This run uses the ASAP7 PDK with modified .lib files. The gates' delay, capacitance and power values were changed, so the results differ from those of the original ASAP7. The other PDK files (.lef, .gds, wire RC) are unchanged.

===== src/rtl/ps2_pkg.sv =====
// ps2_pkg: shared PS/2 state encoding, timing defaults, command codes and parity helper
package ps2_pkg;
   typedef enum logic [2:0] {
      S_IDLE, S_INHIBIT, S_RTS, S_CLK_REL, S_DATA, S_WAIT_IDLE, S_ERROR
   } ps2_state_e;
   localparam int CNT_W = 20;
   localparam int INHIBIT_CYCLES_DEF = 6000;
   localparam int START_TIMEOUT_DEF = 750000;
   localparam int XFER_TIMEOUT_DEF = 100000;
   localparam int IDLE_TIMEOUT_DEF = 100000;
   localparam logic [7:0] CMD_SET_LEDS = 8'hED;
   localparam logic [7:0] CMD_ENABLE = 8'hF4;
   localparam logic [7:0] CMD_RESET = 8'hFF;
   localparam logic [7:0] RSP_ACK = 8'hFA;
   function automatic logic odd_parity(input logic [7:0] b);
      return ~^b;
   endfunction
endpackage


===== src/rtl/ps2_line_sync.sv =====
// ps2_line_sync: 2-flop synchronizer for a PS/2 pad plus a one-cycle falling-edge strobe
module ps2_line_sync (
   input  logic clk,
   input  logic rst,
   input  logic pad,
   output logic level,
   output logic fall
);
   logic [2:0] sh_q, sh_d;
   // shift the raw pad through two sync stages and one history stage
   always_comb sh_d = {sh_q[1:0], pad};
   // preset to 1 so an idle (pulled-up) line never produces a spurious edge
   always_ff @(posedge clk or posedge rst)
      if (rst) sh_q <= '1;
      else sh_q <= sh_d;
   assign level = sh_q[1];
   assign fall = sh_q[2] & ~sh_q[1];
endmodule


===== src/rtl/ps2_host_tx.sv =====
// ps2_host_tx: host-to-device PS/2 command transmitter with inhibit, RTS, bit shifting and ACK check
module ps2_host_tx
   import ps2_pkg::*;
#(
   parameter int INHIBIT_CYCLES = INHIBIT_CYCLES_DEF,
   parameter int START_TIMEOUT = START_TIMEOUT_DEF,
   parameter int XFER_TIMEOUT = XFER_TIMEOUT_DEF,
   parameter int IDLE_TIMEOUT = IDLE_TIMEOUT_DEF
) (
   input  logic       CLOCK_50,
   input  logic       reset,
   input  logic [7:0] the_command,
   input  logic       send_command,
   input  logic       ps2_clk_in,
   input  logic       ps2_dat_in,
   output logic       ps2_clk_drive_low,
   output logic       ps2_dat_drive_low,
   output logic       busy,
   output logic       command_was_sent,
   output logic       error_communication_timed_out,
   output logic       error_no_ack
);
   localparam logic [CNT_W-1:0] INH_TC = CNT_W'(INHIBIT_CYCLES - 1);
   localparam logic [CNT_W-1:0] START_TC = CNT_W'(START_TIMEOUT - 1);
   localparam logic [CNT_W-1:0] XFER_TC = CNT_W'(XFER_TIMEOUT - 1);
   localparam logic [CNT_W-1:0] IDLE_TC = CNT_W'(IDLE_TIMEOUT - 1);

   ps2_state_e state_q, state_d;
   logic [CNT_W-1:0] cnt_q, cnt_d;
   logic [3:0] idx_q, idx_d;
   logic [9:0] frame_q, frame_d;
   logic bit_q, bit_d, noack_q, noack_d;
   logic clk_dl_q, clk_dl_d, dat_dl_q, dat_dl_d, busy_q, busy_d;
   logic sent_q, sent_d, to_q, to_d, na_q, na_d;
   logic clk_s, clk_fall, dat_s, dat_fall_unused;

   ps2_line_sync u_clk_sync (.clk(CLOCK_50), .rst(reset), .pad(ps2_clk_in), .level(clk_s), .fall(clk_fall));
   ps2_line_sync u_dat_sync (.clk(CLOCK_50), .rst(reset), .pad(ps2_dat_in), .level(dat_s), .fall(dat_fall_unused));

   // handshake sequencing; frame is shifted out LSB first, one bit per device falling edge
   always_comb begin
      state_d = state_q;
      cnt_d = &cnt_q ? cnt_q : cnt_q + CNT_W'(1);
      idx_d = idx_q;
      frame_d = frame_q;
      bit_d = bit_q;
      noack_d = noack_q;
      sent_d = 1'b0;
      to_d = 1'b0;
      na_d = 1'b0;
      case (state_q)
         S_IDLE: begin
            cnt_d = '0;
            if (send_command) begin
               frame_d = {1'b1, odd_parity(the_command), the_command};
               state_d = S_INHIBIT;
            end
         end
         S_INHIBIT: if (cnt_q == INH_TC) state_d = S_RTS;
         S_RTS: begin
            cnt_d = '0;
            state_d = S_CLK_REL;
         end
         S_CLK_REL:
            if (clk_fall) begin
               bit_d = frame_q[0];
               frame_d = {1'b1, frame_q[9:1]};
               idx_d = 4'd1;
               cnt_d = '0;
               state_d = S_DATA;
            end else if (cnt_q == START_TC) begin
               noack_d = 1'b0;
               state_d = S_ERROR;
            end
         S_DATA:
            if (clk_fall) begin
               if (idx_q == 4'd10) begin
                  cnt_d = '0;
                  noack_d = dat_s;
                  state_d = dat_s ? S_ERROR : S_WAIT_IDLE;
               end else begin
                  bit_d = frame_q[0];
                  frame_d = {1'b1, frame_q[9:1]};
                  idx_d = idx_q + 4'd1;
               end
            end else if (cnt_q == XFER_TC) begin
               noack_d = 1'b0;
               state_d = S_ERROR;
            end
         S_WAIT_IDLE:
            if (clk_s && dat_s) begin
               sent_d = 1'b1;
               state_d = S_IDLE;
            end else if (cnt_q == IDLE_TC) begin
               noack_d = 1'b0;
               state_d = S_ERROR;
            end
         S_ERROR: begin
            to_d = ~noack_q;
            na_d = noack_q;
            state_d = S_IDLE;
         end
         default: state_d = S_IDLE;
      endcase
      clk_dl_d = state_d inside {S_INHIBIT, S_RTS};
      dat_dl_d = (state_d inside {S_RTS, S_CLK_REL}) || (state_d == S_DATA && !bit_d);
      busy_d = state_d != S_IDLE;
   end

   // state and registered outputs; reset releases both lines at once
   always_ff @(posedge CLOCK_50 or posedge reset)
      if (reset) begin
         state_q <= S_IDLE;
         cnt_q <= '0;
         idx_q <= '0;
         frame_q <= '0;
         bit_q <= 1'b1;
         noack_q <= 1'b0;
         clk_dl_q <= 1'b0;
         dat_dl_q <= 1'b0;
         busy_q <= 1'b0;
         sent_q <= 1'b0;
         to_q <= 1'b0;
         na_q <= 1'b0;
      end else begin
         state_q <= state_d;
         cnt_q <= cnt_d;
         idx_q <= idx_d;
         frame_q <= frame_d;
         bit_q <= bit_d;
         noack_q <= noack_d;
         clk_dl_q <= clk_dl_d;
         dat_dl_q <= dat_dl_d;
         busy_q <= busy_d;
         sent_q <= sent_d;
         to_q <= to_d;
         na_q <= na_d;
      end

   assign ps2_clk_drive_low = clk_dl_q;
   assign ps2_dat_drive_low = dat_dl_q;
   assign busy = busy_q;
   assign command_was_sent = sent_q;
   assign error_communication_timed_out = to_q;
   assign error_no_ack = na_q;
endmodule


===== config.mk =====
export PLATFORM = asap7
export DESIGN_NAME = ps2_host_tx
export DESIGN_NICKNAME = d
export VERILOG_FILES = /design/src/rtl/ps2_pkg.sv /design/src/rtl/ps2_line_sync.sv /design/src/rtl/ps2_host_tx.sv
export SDC_FILE = /design/constraint.sdc
export NUM_CORES = 1
export LEC_CHECK = 0
export BUFFER_PORTS_ARGS = -buffer_cell BUFx2_ASAP7_75t_R
export CORE_MARGIN = 1
export CORE_UTILIZATION = 51
export CORNER = TC
export DETAILED_ROUTE_END_ITERATION = 12
export GPL_TIMING_DRIVEN = 0
export HOLD_SLACK_MARGIN = 2.0
export PLACE_DENSITY = 0.7
export SYNTH_ARGS = -nofsm -noshare
export SYNTH_HDL_FRONTEND = slang
export SYNTH_SLANG_ARGS = --single-unit
export TC_NLDM_LIB_FILES = /design/modified/asap7sc7p5t_AO_RVT_TT_nldm_211120.lib /design/modified/asap7sc7p5t_INVBUF_RVT_TT_nldm_220122.lib /design/modified/asap7sc7p5t_OA_RVT_TT_nldm_211120.lib /design/modified/asap7sc7p5t_SIMPLE_RVT_TT_nldm_211120.lib /design/modified/asap7sc7p5t_SEQ_RVT_TT_nldm_220123.lib

===== constraint.sdc =====
# times in ps, capacitances in fF
create_clock -name CLOCK_50 -period 530 [get_ports CLOCK_50]
set_input_delay 0 -clock CLOCK_50 [delete_from_list [all_inputs] [get_ports CLOCK_50]]
set_output_delay 0 -clock CLOCK_50 [all_outputs]
set_load 10 [all_outputs]

===== asap7_excerpts/config.mk =====
# Excerpt of asap7/config.mk
# The design's config.mk overrides what is set with ?=.
export DONT_USE_CELLS          = *x1p*_ASAP7* *xp*_ASAP7*
export DONT_USE_CELLS          += SDF* ICG*
export IO_PLACER_H             ?= M4
export IO_PLACER_V             ?= M5
export MIN_ROUTING_LAYER       ?= M2
export MIN_CLK_ROUTING_LAYER   ?= M4
export MAX_ROUTING_LAYER       ?= M7

===== asap7_excerpts/tech.lef =====
# Excerpt of asap7/lef/asap7_tech_1x_201209.lef
LAYER M2
  TYPE ROUTING ;
  DIRECTION HORIZONTAL ;
  WIDTH 0.018 ;
  PITCH 0.045 0.036 ;
END M2
LAYER M3
  TYPE ROUTING ;
  DIRECTION VERTICAL ;
  PITCH 0.036 ;
  WIDTH 0.018 ;
END M3
LAYER M4
  TYPE ROUTING ;
  DIRECTION HORIZONTAL ;
  PITCH 0.048 ;
  WIDTH 0.024 ;
END M4
LAYER M5
  TYPE ROUTING ;
  DIRECTION VERTICAL ;
  PITCH 0.048 ;
  WIDTH 0.024 ;
END M5
LAYER M6
  TYPE ROUTING ;
  DIRECTION HORIZONTAL ;
  PITCH 0.064 ;
  WIDTH 0.032 ;
END M6
LAYER M7
  TYPE ROUTING ;
  DIRECTION VERTICAL ;
  PITCH 0.064 ;
  WIDTH 0.032 ;
  TYPE ROUTING ;
  DIRECTION VERTICAL ;
END M7
# Excerpt of asap7/lef/asap7sc7p5t_28_R_1x_220121a.lef
SITE asap7sc7p5t
  CLASS CORE ;
  SIZE 0.054 BY 0.270 ;
END asap7sc7p5t

===== asap7_excerpts/setRC.tcl =====
# Excerpt of asap7/setRC.tcl
# kohm/um and fF/um, for estimates until the routed wires are extracted.
set_layer_rc -layer M2 -resistance 4.62311E-02 -capacitance 1.84542E-01
set_layer_rc -layer M3 -resistance 3.63251E-02 -capacitance 1.53955E-01
set_layer_rc -layer M4 -resistance 2.03083E-02 -capacitance 1.89434E-01
set_layer_rc -layer M5 -resistance 1.93005E-02 -capacitance 1.71593E-01
set_layer_rc -layer M6 -resistance 1.18619E-02 -capacitance 1.76146E-01
set_layer_rc -layer M7 -resistance 1.25311E-02 -capacitance 1.47030E-01
set_wire_rc -signal -resistance 3.23151E-02 -capacitance 1.73323E-01
set_wire_rc -clock -resistance 5.13971E-02 -capacitance 1.44549E-01

===== asap7_excerpts/modified/cells.lib =====
/* Modified .lib (not the original ASAP7 values) */
/* Excerpt of the modified library that the flow read. It holds, for a selection of cell families,
   the type with the most instances after synthesis. Some cells of the worst setup path after layout
   are included. Some of that path's arcs have their delay table, with only the index points near
   the path's slews and loads. Where several tables fit an arc's edges, the slowest sets its delay;
   tables that set no delay on this path are left out. The other tables are samples, cut to their
   first index points. Units and nominal conditions, the same in each file, are given once.
   Everything else is left out. */
/* /design/modified/asap7sc7p5t_AO_RVT_TT_nldm_211120.lib (modified) */
library (asap7sc7p5t_AO_RVT_TT_nldm_211120) {
  delay_model : table_lookup;
  capacitive_load_unit (1,ff);
  leakage_power_unit : "1pW";
  time_unit : "1ps";
  voltage_unit : "1V";
  input_threshold_pct_fall : 50;
  input_threshold_pct_rise : 50;
  nom_voltage : 0.7;
  output_threshold_pct_fall : 50;
  output_threshold_pct_rise : 50;
  slew_lower_threshold_pct_fall : 10;
  slew_lower_threshold_pct_rise : 10;
  slew_upper_threshold_pct_fall : 90;
  slew_upper_threshold_pct_rise : 90;
  lu_table_template (delay_template_7x7_x1) {
    variable_1 : input_net_transition;
    variable_2 : total_output_net_capacitance;
  }
  cell (AOI21x1_ASAP7_75t_R) {
    area : 0.11664;
    leakage_power () {
      value : 154.89;
    }
    pin (Y) {
      direction : output;
      function : "(!A1 * !B) + (!A2 * !B)";
      timing () {
        related_pin : "A1";
        timing_sense : negative_unate;
        timing_type : combinational;
        cell_rise (delay_template_7x7_x1) {
          index_1 ("5, 10, 20");
          index_2 ("0.36, 0.72");
          values ( \
            "6.00351, 7.12625", \
            "6.91989, 8.03197", \
            "8.28718, 9.62593" \
          );
        }
      }
    }
    pin (A1) {
      direction : input;
      capacitance : 1.05689;
      rise_capacitance : 1.04389;
      fall_capacitance : 1.05689;
    }
    pin (A2) {
      direction : input;
      capacitance : 0.915125;
      rise_capacitance : 0.915125;
      fall_capacitance : 0.914342;
    }
    pin (B) {
      direction : input;
      capacitance : 1.07765;
      rise_capacitance : 1.07765;
      fall_capacitance : 1.07578;
    }
  }
}
/* /design/modified/asap7sc7p5t_INVBUF_RVT_TT_nldm_220122.lib (modified) */
library (asap7sc7p5t_INVBUF_RVT_TT_nldm_211120) {
  lu_table_template (delay_template_7x7_x1) {
    variable_1 : input_net_transition;
    variable_2 : total_output_net_capacitance;
  }
  cell (BUFx2_ASAP7_75t_R) {
    area : 0.0729;
    leakage_power () {
      value : 143.247;
    }
    pin (Y) {
      direction : output;
      function : "A";
    }
    pin (A) {
      direction : input;
      capacitance : 0.395366;
      rise_capacitance : 0.395366;
      fall_capacitance : 0.39533;
    }
  }
  cell (BUFx6f_ASAP7_75t_R) {
    area : 0.1458;
    pin (Y) {
      direction : output;
      function : "A";
      timing () {
        related_pin : "A";
        timing_sense : positive_unate;
        timing_type : combinational;
        cell_fall (delay_template_7x7_x1) {
          index_1 ("5, 10, 20");
          index_2 ("2.88, 5.76");
          values ( \
            "12.8432, 14.6645", \
            "14.3255, 16.1483", \
            "17.2209, 19.0179" \
          );
        }
      }
    }
    pin (A) {
      direction : input;
      capacitance : 0.890124;
      rise_capacitance : 0.889251;
      fall_capacitance : 0.890124;
    }
  }
  cell (INVx1_ASAP7_75t_R) {
    area : 0.04374;
    leakage_power () {
      value : 34.788;
    }
    pin (Y) {
      direction : output;
      function : "!A";
      timing () {
        related_pin : "A";
        timing_sense : negative_unate;
        timing_type : combinational;
        cell_rise (delay_template_7x7_x1) {
          index_1 ("5, 10");
          index_2 ("0.72, 1.44, 2.88");
          values ( \
            "5.11129, 7.28253, 11.5259", \
            "6.43753, 8.59577, 12.8115" \
          );
        }
      }
    }
    pin (A) {
      direction : input;
      capacitance : 0.477345;
      rise_capacitance : 0.477345;
      fall_capacitance : 0.477128;
    }
  }
}
/* /design/modified/asap7sc7p5t_OA_RVT_TT_nldm_211120.lib (modified) */
library (asap7sc7p5t_OA_RVT_TT_nldm_211120) {
  lu_table_template (delay_template_7x7_x1) {
    variable_1 : input_net_transition;
    variable_2 : total_output_net_capacitance;
  }
  cell (OA211x2_ASAP7_75t_R) {
    area : 0.11664;
    leakage_power () {
      value : 158.446;
    }
    pin (Y) {
      direction : output;
      function : "(A1 * B * C) + (A2 * B * C)";
      timing () {
        related_pin : "B";
        timing_sense : positive_unate;
        timing_type : combinational;
        when : "(A1 * A2 * C)";
        cell_fall (delay_template_7x7_x1) {
          index_1 ("10, 20, 40");
          index_2 ("1.44, 2.88, 5.76");
          values ( \
            "24.6797, 27.3883, 31.6698", \
            "26.891, 29.5865, 33.897", \
            "31.9776, 34.6375, 38.9821" \
          );
        }
      }
    }
    pin (A1) {
      direction : input;
      capacitance : 0.444164;
      rise_capacitance : 0.439642;
      fall_capacitance : 0.444164;
    }
    pin (A2) {
      direction : input;
      capacitance : 0.470386;
      rise_capacitance : 0.470152;
      fall_capacitance : 0.470386;
    }
    pin (B) {
      direction : input;
      capacitance : 0.358369;
      rise_capacitance : 0.358369;
      fall_capacitance : 0.35267;
    }
    pin (C) {
      direction : input;
      capacitance : 0.368053;
      rise_capacitance : 0.368053;
      fall_capacitance : 0.360229;
    }
  }
}
/* /design/modified/asap7sc7p5t_SIMPLE_RVT_TT_nldm_211120.lib (modified) */
library (asap7sc7p5t_SIMPLE_RVT_TT_nldm_211120) {
  lu_table_template (delay_template_7x7_x1) {
    variable_1 : input_net_transition;
    variable_2 : total_output_net_capacitance;
  }
  power_lut_template (power_template_7x7_x1) {
    variable_1 : input_transition_time;
    variable_2 : total_output_net_capacitance;
  }
  cell (AND3x1_ASAP7_75t_R) {
    area : 0.08748;
    leakage_power () {
      value : 114.866;
    }
    pin (Y) {
      direction : output;
      function : "(A * B * C)";
      timing () {
        related_pin : "A";
        timing_sense : positive_unate;
        timing_type : combinational;
        cell_rise (delay_template_7x7_x1) {
          index_1 ("5, 10, 20");
          index_2 ("0.72, 1.44");
          values ( \
            "16.2084, 19.0073", \
            "17.1673, 20.0012", \
            "19.2882, 22.0407" \
          );
        }
      }
    }
    pin (A) {
      direction : input;
      capacitance : 0.460009;
      rise_capacitance : 0.4595;
      fall_capacitance : 0.460009;
    }
    pin (B) {
      direction : input;
      capacitance : 0.431352;
      rise_capacitance : 0.431352;
      fall_capacitance : 0.422059;
    }
    pin (C) {
      direction : input;
      capacitance : 0.430786;
      rise_capacitance : 0.430786;
      fall_capacitance : 0.420636;
    }
  }
  cell (NAND2x1_ASAP7_75t_R) {
    area : 0.08748;
    leakage_power () {
      value : 95.7973;
    }
    pin (Y) {
      direction : output;
      function : "(!A) + (!B)";
      timing () {
        related_pin : "A";
        timing_sense : negative_unate;
        timing_type : combinational;
        cell_rise (delay_template_7x7_x1) {
          index_1 ("5, 10");
          index_2 ("0.72, 1.44, 2.88");
          values ( \
            "8.61299, 11.0733, 15.8719", \
            "10.0368, 12.5778, 17.3604" \
          );
        }
      }
      internal_power () {
        related_pin : "B";
        rise_power (power_template_7x7_x1) {
          index_1 ("5, 10");
          index_2 ("0.72, 1.44, 2.88");
          values ( \
            "0.12991, 0.135077, 0.139263", \
            "0.124799, 0.128848, 0.133531" \
          );
        }
      }
    }
    pin (A) {
      direction : input;
      capacitance : 0.871361;
      rise_capacitance : 0.871361;
      fall_capacitance : 0.839494;
    }
    pin (B) {
      direction : input;
      capacitance : 0.871491;
      rise_capacitance : 0.870182;
      fall_capacitance : 0.871491;
    }
  }
  cell (NOR2x1_ASAP7_75t_R) {
    area : 0.08748;
    leakage_power () {
      value : 62.3677;
    }
    pin (Y) {
      direction : output;
      function : "(!A * !B)";
      timing () {
        related_pin : "A";
        timing_sense : negative_unate;
        timing_type : combinational;
        cell_rise (delay_template_7x7_x1) {
          index_1 ("5, 10");
          index_2 ("0.72, 1.44");
          values ( \
            "10.7305, 13.9744", \
            "12.469, 15.7384" \
          );
        }
      }
    }
    pin (A) {
      direction : input;
      capacitance : 0.931265;
      rise_capacitance : 0.896281;
      fall_capacitance : 0.931265;
    }
    pin (B) {
      direction : input;
      capacitance : 0.945977;
      rise_capacitance : 0.945977;
      fall_capacitance : 0.94368;
    }
  }
  cell (OR2x2_ASAP7_75t_R) {
    area : 0.08748;
    pin (Y) {
      direction : output;
      function : "(A) + (B)";
      timing () {
        related_pin : "A";
        timing_sense : positive_unate;
        timing_type : combinational;
        cell_fall (delay_template_7x7_x1) {
          index_1 ("10, 20, 40, 80");
          index_2 ("2.88, 5.76, 11.52");
          values ( \
            "31.4608, 37.8337, 49.0832", \
            "34.3784, 40.7472, 52.0068", \
            "39.616, 46.0547, 57.2404", \
            "47.4727, 54.1009, 65.6161" \
          );
        }
      }
    }
    pin (A) {
      direction : input;
      capacitance : 0.491515;
      rise_capacitance : 0.480594;
      fall_capacitance : 0.491515;
    }
    pin (B) {
      direction : input;
      capacitance : 0.505141;
      rise_capacitance : 0.505141;
      fall_capacitance : 0.503972;
    }
  }
  cell (OR3x1_ASAP7_75t_R) {
    area : 0.08748;
    leakage_power () {
      value : 128.422;
    }
    pin (Y) {
      direction : output;
      function : "(A) + (B) + (C)";
    }
    pin (A) {
      direction : input;
      capacitance : 0.573764;
      rise_capacitance : 0.573764;
      fall_capacitance : 0.57173;
    }
    pin (B) {
      direction : input;
      capacitance : 0.53647;
      rise_capacitance : 0.525491;
      fall_capacitance : 0.53647;
    }
    pin (C) {
      direction : input;
      capacitance : 0.536748;
      rise_capacitance : 0.524744;
      fall_capacitance : 0.536748;
    }
  }
  cell (OR5x1_ASAP7_75t_R) {
    area : 0.11664;
    pin (Y) {
      direction : output;
      function : "(A) + (B) + (C) + (D) + (E)";
      timing () {
        related_pin : "E";
        timing_sense : positive_unate;
        timing_type : combinational;
        cell_fall (delay_template_7x7_x1) {
          index_1 ("20, 40");
          index_2 ("0.72, 1.44, 2.88, 5.76");
          values ( \
            "54.2246, 59.2938, 67.4473, 80.7297", \
            "57.8428, 62.9274, 71.0694, 84.3501" \
          );
        }
      }
    }
    pin (A) {
      direction : input;
      capacitance : 0.501161;
      rise_capacitance : 0.501161;
      fall_capacitance : 0.499838;
    }
    pin (B) {
      direction : input;
      capacitance : 0.455577;
      rise_capacitance : 0.444411;
      fall_capacitance : 0.455577;
    }
    pin (C) {
      direction : input;
      capacitance : 0.453966;
      rise_capacitance : 0.44248;
      fall_capacitance : 0.453966;
    }
    pin (D) {
      direction : input;
      capacitance : 0.454577;
      rise_capacitance : 0.44333;
      fall_capacitance : 0.454577;
    }
    pin (E) {
      direction : input;
      capacitance : 0.490766;
      rise_capacitance : 0.478704;
      fall_capacitance : 0.490766;
    }
  }
  cell (TIEHIx1_ASAP7_75t_R) {
    area : 0.04374;
    leakage_power () {
      value : 0.876833;
    }
    pin (H) {
      direction : output;
      function : "1";
    }
  }
  cell (XNOR2x2_ASAP7_75t_R) {
    area : 0.16038;
    leakage_power () {
      value : 324.056;
    }
    pin (Y) {
      direction : output;
      function : "(A * B) + (!A * !B)";
      timing () {
        related_pin : "A";
        timing_sense : positive_unate;
        timing_type : combinational;
        when : "B";
        cell_rise (delay_template_7x7_x1) {
          index_1 ("5, 10, 20");
          index_2 ("1.44, 2.88, 5.76");
          values ( \
            "14.7471, 17.2359, 21.5099", \
            "15.5247, 18.0131, 22.288", \
            "17.0386, 19.5188, 23.7778" \
          );
        }
      }
      internal_power () {
        related_pin : "B";
        when : "!A";
        rise_power (power_template_7x7_x1) {
          index_1 ("5, 10");
          index_2 ("1.44, 2.88, 5.76");
          values ( \
            "0.401547, 0.407974, 0.414289", \
            "0.3983, 0.404461, 0.410545" \
          );
        }
      }
    }
    pin (A) {
      direction : input;
      capacitance : 0.933749;
      rise_capacitance : 0.929657;
      fall_capacitance : 0.933749;
    }
    pin (B) {
      direction : input;
      capacitance : 0.902734;
      rise_capacitance : 0.902734;
      fall_capacitance : 0.802339;
    }
  }
}
/* /design/modified/asap7sc7p5t_SEQ_RVT_TT_nldm_220123.lib (modified) */
library (asap7sc7p5t_SEQ_RVT_TT_nldm_220123) {
  lu_table_template (delay_template_7x7) {
    variable_1 : input_net_transition;
    variable_2 : total_output_net_capacitance;
  }
  power_lut_template (passive_power_template_7x1) {
    variable_1 : input_transition_time;
  }
  cell (DFFASRHQNx1_ASAP7_75t_R) {
    area : 0.37908;
    leakage_power () {
      value : 317.411;
    }
    pin (QN) {
      direction : output;
      function : "IQN";
      timing () {
        related_pin : "CLK";
        timing_sense : non_unate;
        timing_type : rising_edge;
        cell_fall (delay_template_7x7) {
          index_1 ("20, 40, 80");
          index_2 ("0.72, 1.44");
          values ( \
            "46.482, 51.2057", \
            "51.065, 55.7943", \
            "57.7061, 62.4511" \
          );
        }
      }
    }
    pin (CLK) {
      direction : input;
      capacitance : 0.45827;
      rise_capacitance : 0.45827;
      fall_capacitance : 0.456485;
      internal_power () {
        when : "(!D * !RESETN * !SETN * !QN)";
        rise_power (passive_power_template_7x1) {
          index_1 ("5, 10");
          values ( \
            "0.19492, 0.192799" \
          );
        }
      }
    }
    pin (D) {
      direction : input;
      capacitance : 0.556062;
      rise_capacitance : 0.556062;
      fall_capacitance : 0.553167;
    }
    pin (RESETN) {
      direction : input;
      capacitance : 0.732392;
      rise_capacitance : 0.732392;
      fall_capacitance : 0.729951;
    }
    pin (SETN) {
      direction : input;
      capacitance : 1.06866;
      rise_capacitance : 1.06647;
      fall_capacitance : 1.06866;
    }
    ff (IQN,IQNN) {
      clear : "!SETN";
      clocked_on : "CLK";
      next_state : "!D";
      preset : "!RESETN";
    }
  }
}

(results with the modified .lib)
### Word level (Yosys, flattened, before mapping)

Cells that the tools add are included.

* register bits after elaboration: 50
* input port bits: 13

* $add $sub $neg: 2
* equal/unequal tests: 22
* mux-type cells: 39
* bitwise gates (word level): 3
* reduce and logical (&&, ||, !) cells: 17

Operators with widths (count)
* $mux W20: 4
* $pmux W20 S3: 1
* $mux W10: 4
* $pmux W10 S3: 1
* $mux W3: 8
* $add A20 B1 Y20 const B: 1
* $eq A20 B13 Y1 const B: 1
* $eq A20 B17 Y1 const B: 1
* $eq A20 B20 Y1 const B: 1
* $reduce_and A20 Y1: 1
* $pmux W3 S6: 1
* $ne A2 B2 Y1 const B: 7
* $mux W1: 13
* $eq A3 B2 Y1 const B: 4
* $eq A3 B3 Y1 const B: 4
* $mux W4: 3
* $reduce_and A5 Y1: 2
* $reduce_bool A3 Y1: 3
* $pmux W4 S2: 1
* $reduce_xnor A8 Y1: 1
* $eq A3 B1 Y1 const B: 2
* $reduce_bool A2 Y1: 3
* $add A4 B1 Y4 const B: 1
* $eq A4 B4 Y1 const B: 1
* other kinds (12): 14

### Longest topological paths before layout

* depth after elaboration: 7
* gate-level depth with buffers: 9

### Cells and area by module

A second synthesis with hierarchy kept.

* cell total of the unflattened synthesis: 297
* area, all modules: 43.069 µm²

Modules (own cells, without submodules)
* ps2_host_tx: instances 1, cells each 281, area an instance 40.066 µm²
* ps2_line_sync: instances 2, cells each 8, area an instance 1.502 µm²

### Worst setup path before layout

No wires, ideal clock.

* path type: flip-flop to flip-flop
* start point: register cnt_q[2]
* end point: register cnt_q[18]
* setup time: 5.8 ps
* arrival: 300.4 ps
* required time: 524.2 ps
* slack: 223.8 ps
* cell stages (with the launch flop): 8
* path buffers: 2
* clock period less this slack: 306.2 ps
* path through: DFFASRHQNx1 BUFx6f OR4x1 OR5x1 OR2x2 OR5x1 OA211x2 BUFx6f

* longest elaborated chain between the ends: 5

Ends and longest elaborated chain
* from (decl): RTL line ps2_host_tx.sv:29 `logic [CNT_W-1:0] cnt_q, cnt_d;`
* from (signal assigned): RTL line ps2_host_tx.sv:127 `cnt_q <= cnt_d;`
* $add A20 B1 Y20 / $reduce_and A20 Y1 (equally long branches): RTL line ps2_host_tx.sv:43 `cnt_d = &cnt_q ? cnt_q : cnt_q + CNT_W'(1);`
* $mux W20 *: RTL line ps2_host_tx.sv:43
* $mux W20: RTL line ps2_host_tx.sv:77 `if (idx_q == 4'd10) begin`
* $mux W20: RTL line ps2_host_tx.sv:76 `if (clk_fall) begin`
* $pmux W20 S3 *: RTL line ps2_host_tx.sv:51 `case (state_q)`
* net cnt_d[18]: RTL line ps2_host_tx.sv:29

Mark *: on every way through the listed nets, which the timed path passes. The rest lies on a longest branch.
A chain may end at the register's enable or synchronous reset.

### Worst setup path in the final report

Same ends and word-level chain as after synthesis.

### Use of the excerpt's cells after synthesis

Instances and area
* DFFASRHQNx1: count 50, area 18.954 µm²
* INVx1: count 33, area 1.443 µm²
* NAND2x1: count 25, area 2.187 µm²
* BUFx2: count 20, area 1.458 µm²
* OR3x1: count 15, area 1.312 µm²
* OA211x2: count 14, area 1.633 µm²
* XNOR2x2: count 13, area 2.085 µm²
* AND3x1: count 13, area 1.137 µm²
* AOI21x1: count 11, area 1.283 µm²
* NOR2x1: count 10, area 0.875 µm²
* OR2x2: count 7, area 0.612 µm²
* OR5x1: count 4, area 0.467 µm²
* BUFx6f: count 2, area 0.292 µm²
* TIEHIx1: count 1, area 0.044 µm²
* types not in the excerpt (20): count 86, area 9.492 µm²
* total: count 304, area 43.273 µm²

### Worst setup path after layout, arc by arc

With extracted wires. A load is pins plus wire; the timer also models wire resistance, so a delay can differ from the table's value at that load.

* path type: flip-flop to flip-flop
* launch clock arrival: 44.7 ps

Arcs
* DFFASRHQNx1: timing arc CLK->QN, edges rise->fall, wire delay to the input 0.0 ps, input slew 36.4 ps, fanout 1, load 0.94 fF, cell delay 51.6 ps, output arrival 96.3 ps
* BUFx6f: timing arc A->Y, edges fall->fall, wire delay to the input 0.1 ps, input slew 18.5 ps, fanout 6, load 4.59 fF, cell delay 17.6 ps, output arrival 114.0 ps
* OR4x1: timing arc C->Y, edges fall->fall, wire delay to the input 0.6 ps, input slew 8.8 ps, fanout 5, load 3.31 fF, cell delay 54.9 ps, output arrival 169.5 ps
* OR5x1: timing arc E->Y, edges fall->fall, wire delay to the input 0.4 ps, input slew 36.5 ps, fanout 3, load 2.08 fF, cell delay 65.8 ps, output arrival 235.6 ps
* OR2x2: timing arc A->Y, edges fall->fall, wire delay to the input 0.3 ps, input slew 30.0 ps, fanout 5, load 4.73 fF, cell delay 40.7 ps, output arrival 276.6 ps
* OR5x1: timing arc E->Y, edges fall->fall, wire delay to the input 0.6 ps, input slew 26.5 ps, fanout 1, load 0.51 fF, cell delay 53.9 ps, output arrival 331.2 ps
* OA211x2: timing arc B->Y, edges fall->fall, wire delay to the input 0.0 ps, input slew 16.0 ps, fanout 1, load 1.11 fF, cell delay 25.4 ps, output arrival 356.6 ps
* BUFx6f: timing arc A->Y, edges fall->fall, wire delay to the input 0.1 ps, input slew 9.5 ps, fanout 1, load 0.59 fF, cell delay 12.7 ps, output arrival 369.4 ps

* arrival: 369.5 ps
* required time: 577.2 ps
* slack: 207.7 ps

(results with the modified .lib)
==> summary.md <==
| Metric | Value |
|---|---|
| Post-synthesis adder-cell area fraction | 0% |
| Initial core utilization | a little over half |
| Layout net count | 426 |
| Critical R2R Launch | cnt_q[2] |
| Critical path's top delay family | simple AND/OR/NAND/NOR gates |
| Ys Warns | 1 |
| R2R Setup Slk | 208 ps |
| Simple-gate share of the synthesized area | between 20% and 30% |
| Hold Violations, Final | 0 |
| Routability congestion estimate | about 0.62 |
| Netlist cell types | 34 |
| Critical Path End Type | register |
| Largest family of logic cells by synthesized area | simple AND/OR/NAND/NOR gates |
| Fmax achieved | 3100 MHz |
| Share of cells above drive strength 1 | ~36% |
| CP cell instances | BUFx6f, OR4x1, OR5x1, OR2x2, OR5x1, OA211x2, BUFx6f |
| Vias in the first global route | ~3000 |
| Routed wire per std cell | around 1.6 um |
| Post-Route WL | approximately 770 um |
| Critical path class | register to register |
| Yosys reg bits | 50 |
| Worst min path class | input pin to register |
| Total power divided by cell area | ~3500 nW/um^2 |
| H-tree depth | 2 |
| Clock Tree Root | BUFx2 |
| First-pass DRT Iterations | 4 |
| Final setup viols | 0 |
| Minimum clock period | 322 ps |
| Worst Setup SP | cnt_q[2] |
| Post-synth top area share | around 44% |
| XOR/XNOR Fraction of Synth Area | 5.56% |
| Sequential share of power | between 40% and 50% |
| Main area contributors after synthesis | DFFASRHQNx1 44%, NAND2x1 5.1%, XNOR2x2 4.8%, OA211x2 3.8%, BUFx2 3.4% |
| RR Endpoint | cnt_q[18] |
| Most frequent cell after synthesis | DFFASRHQNx1 |
| Die X | between 10 and 15 um |
| P_sw | 0.0000742 W |
| Pwr Total | around 0.00018 W |
| Tightest Pin Transition | 75.7 ps |
| Slowest CP cell | OR5x1 |
| DRC | 0 |
| Clk slew on worst S/H paths | about 37 ps |
| Critical path launch point type | register |
| Hold WS | about 5.7 ps |
| CP endpoint | cnt_q[18] |
| # Post-CTS Setup Buffers | 0 |
| Critical Path Stages | 7 |
| Combinational power share | between 30% and 40% |
| Area Growth Syn to Fin | 20.7% |
| Async SR Flop Fraction | between 90% and 100% |
| Antenna-violating nets left | 0 |
| Avg Cell Area, Syn | around 0.14 um^2 |
| Post-synth top area cell | DFFASRHQNx1 |
| Routed via count | approximately 3200 |
| Lkg Pwr | between 40 and 50 nW |
| Num ports | 19 |
| Max stage delay on crit path | around 66 ps |
| Part of the Yosys area used for sequential elements | 43.8% |
| Die H | 11.2 um |
| First-pass GRT wire length | about 1300 um |
| Crit path DAT | between 300 and 400 ps |
| WP data required | 577 ps |
| Hold buffer count at cts | 33 |
| Largest net degree at the start of global routing | 22 |
| CTS tree | built |
| Synthesized cell area | roughly 43 um^2 |
| Max-slew violation count | 0 |
| Layout Skew | 5.79 ps |
| Max-cap violations | 0 |
| Row count | 33 |
| Worst vdd ir | roughly 1.4 mV |
| Complex-gate fraction of the synthesized area | approximately 18% |
| Buffers on Ports | 18 |
| CP bufs+invs | 2 |
| Worst R2R Path Depth | 7 |
| Max Buffers Root-to-Sink | 2 |
| Cell count after synthesis | 304 |
| Drt via density | roughly 6.6 |
| Detail Placement HPWL | 569 um |
| Final period utilization | about three fifths |
| Post-cts gate resize count | 0 |
| CP max FO | 6 |
| Total die area | around 130 um^2 |
| Clock sink count | 50 |
| Core area | 81.8 um^2 |
| Internal Pwr Total | roughly 0.00011 W |
| Congestion Overflow GR | 0 |
| Setup TNS | 0 ps |
| Clock Latency Late Sink | about 46 ps |
| ANT cells | 0 |
| Drt first-iter violations | between 100 and 150 |
| Switching share of power | 40.7% |
| Status | finished clean |
| Commonest cells post-synth | 50 x DFFASRHQNx1, 33 x INVx1, 25 x NAND2x1 |
| Commonest register cell after synthesis | DFFASRHQNx1 |
| Clock share of power | between 20% and 30% |
| All-Layer GR Usage | 8.11% |
| RSZ-0062 raised after global routing | false |
| Headroom to the max-slew limit | ~76% |
| CTS buffer count | 5 |
-- per-stage QoR --
stage | utilization, % | instance area [um^2] | setup slack, ps | std cells
floorplan | - | 45.4 | 224 | 353
global placement | 59.5 | 48.7 | 210 | 437
detailed placement | 60.2 | 49.2 | 211 | 439
CTS | 63.9 | 52.2 | 207 | 480
global route | 63.9 | 52.2 | 198 | 480
finish | 63.9 | 52.2 | 208 | 480
-- sequential cells by signal, indices dropped and copies added (netlist names) --
| name | count |
|---|---|
| cnt_q | 20 |
| frame_q | 10 |
| idx_q | 4 |
| state_q | 3 |
| u_clk_sync.sh_q | 3 |
| u_dat_sync.sh_q | 2 |
| bit_q | 1 |
| busy | 1 |
| command_was_sent | 1 |
| error_communication_timed_out | 1 |
| error_no_ack | 1 |
| noack_q | 1 |
| ps2_clk_drive_low | 1 |
| ps2_dat_drive_low | 1 |
-- worst min-delay path: stages --
cell,delay (ps)
BUFx2,12
BUFx2,15
BUFx2,14
NAND2x1,8
OA211x2,15
AOI21x1,5
-- metal layers --
metal	vias to the layer above	track usage [%]	wire (um)
M2	1773	19.0	293
M4	19	2.19	77
M7	-	0	0
M3	171	16.6	388
M5	0	1.64	15
M1	1221	-	-
M6	0	0	0
-- power by group through the flow --
stage	sequential (W)	clock [W]	combinational, W
3_3_place_gp	0.0000794	0	0.0000545
6_report	0.0000774	0.0000455	0.0000595
2_1_floorplan	0.0000786	0	0.0000484
5_1_grt	0.0000780	0.0000492	0.0000630
3_5_place_dp	0.0000795	0	0.0000560
4_1_cts	0.0000773	0.0000466	0.0000592
-- cell families (layout without fill, tap and decap cells) --
group,Yosys count,count (layout)
other cells,1,50
xor+xnor,15,15
simple gates,113,113
flops,50,50
compound gates,68,68
buf+inv,57,118
-- worst min path at each step --
stage | startpoint | to | slack, ps | cells after the start
finish | the_command[4] | frame_q[4] | 6 | 6
global route | the_command[3] | frame_q[3] | 4 | 6
CTS | the_command[6] | frame_q[6] | 4 | 6
detailed placement | ps2_dat_in | u_dat_sync.sh_q[0] | 4 | 1
global placement | ps2_clk_in | u_clk_sync.sh_q[0] | 4 | 1
floorplan | ps2_clk_in | u_clk_sync.sh_q[0] | -8 | 0
-- cell type report --
cell class                      count  area (um^2)
Fill cell                         450         29.6
Tap cell                           66         1.92
Timing Repair Buffer               53         4.30
Inverter                           33         1.44
Buffer                             24         1.95
Clock inverter                      3        0.233
Tie cell                           50         2.19
Sequential cell                    50         19.0
Clock buffer                        5        0.365
Multi-Input combinational cell    196         20.9
-- cells in the final DEF (no fill, tap or decap), drive strengths merged --
cell and instances:
BUF 82, DFFASRHQN 50, TIEHI 50, INV 36, NAND2 25, OR3 15, OA211 14, AND3 13
XNOR2 13, OA21 12, OR4 12, AOI21 11, AO21 11, AND2 10, NOR2 10, OAI21 9
OR2 7, AND4 7, AND5 6, OR5 5, AO32 3, OAI22 3, AO221 2, NOR3 2
XOR2 2, OA22 1, AO22 1, AO31 1, NAND3 1
No activity file was read; power rests on OpenSTA's default activity.
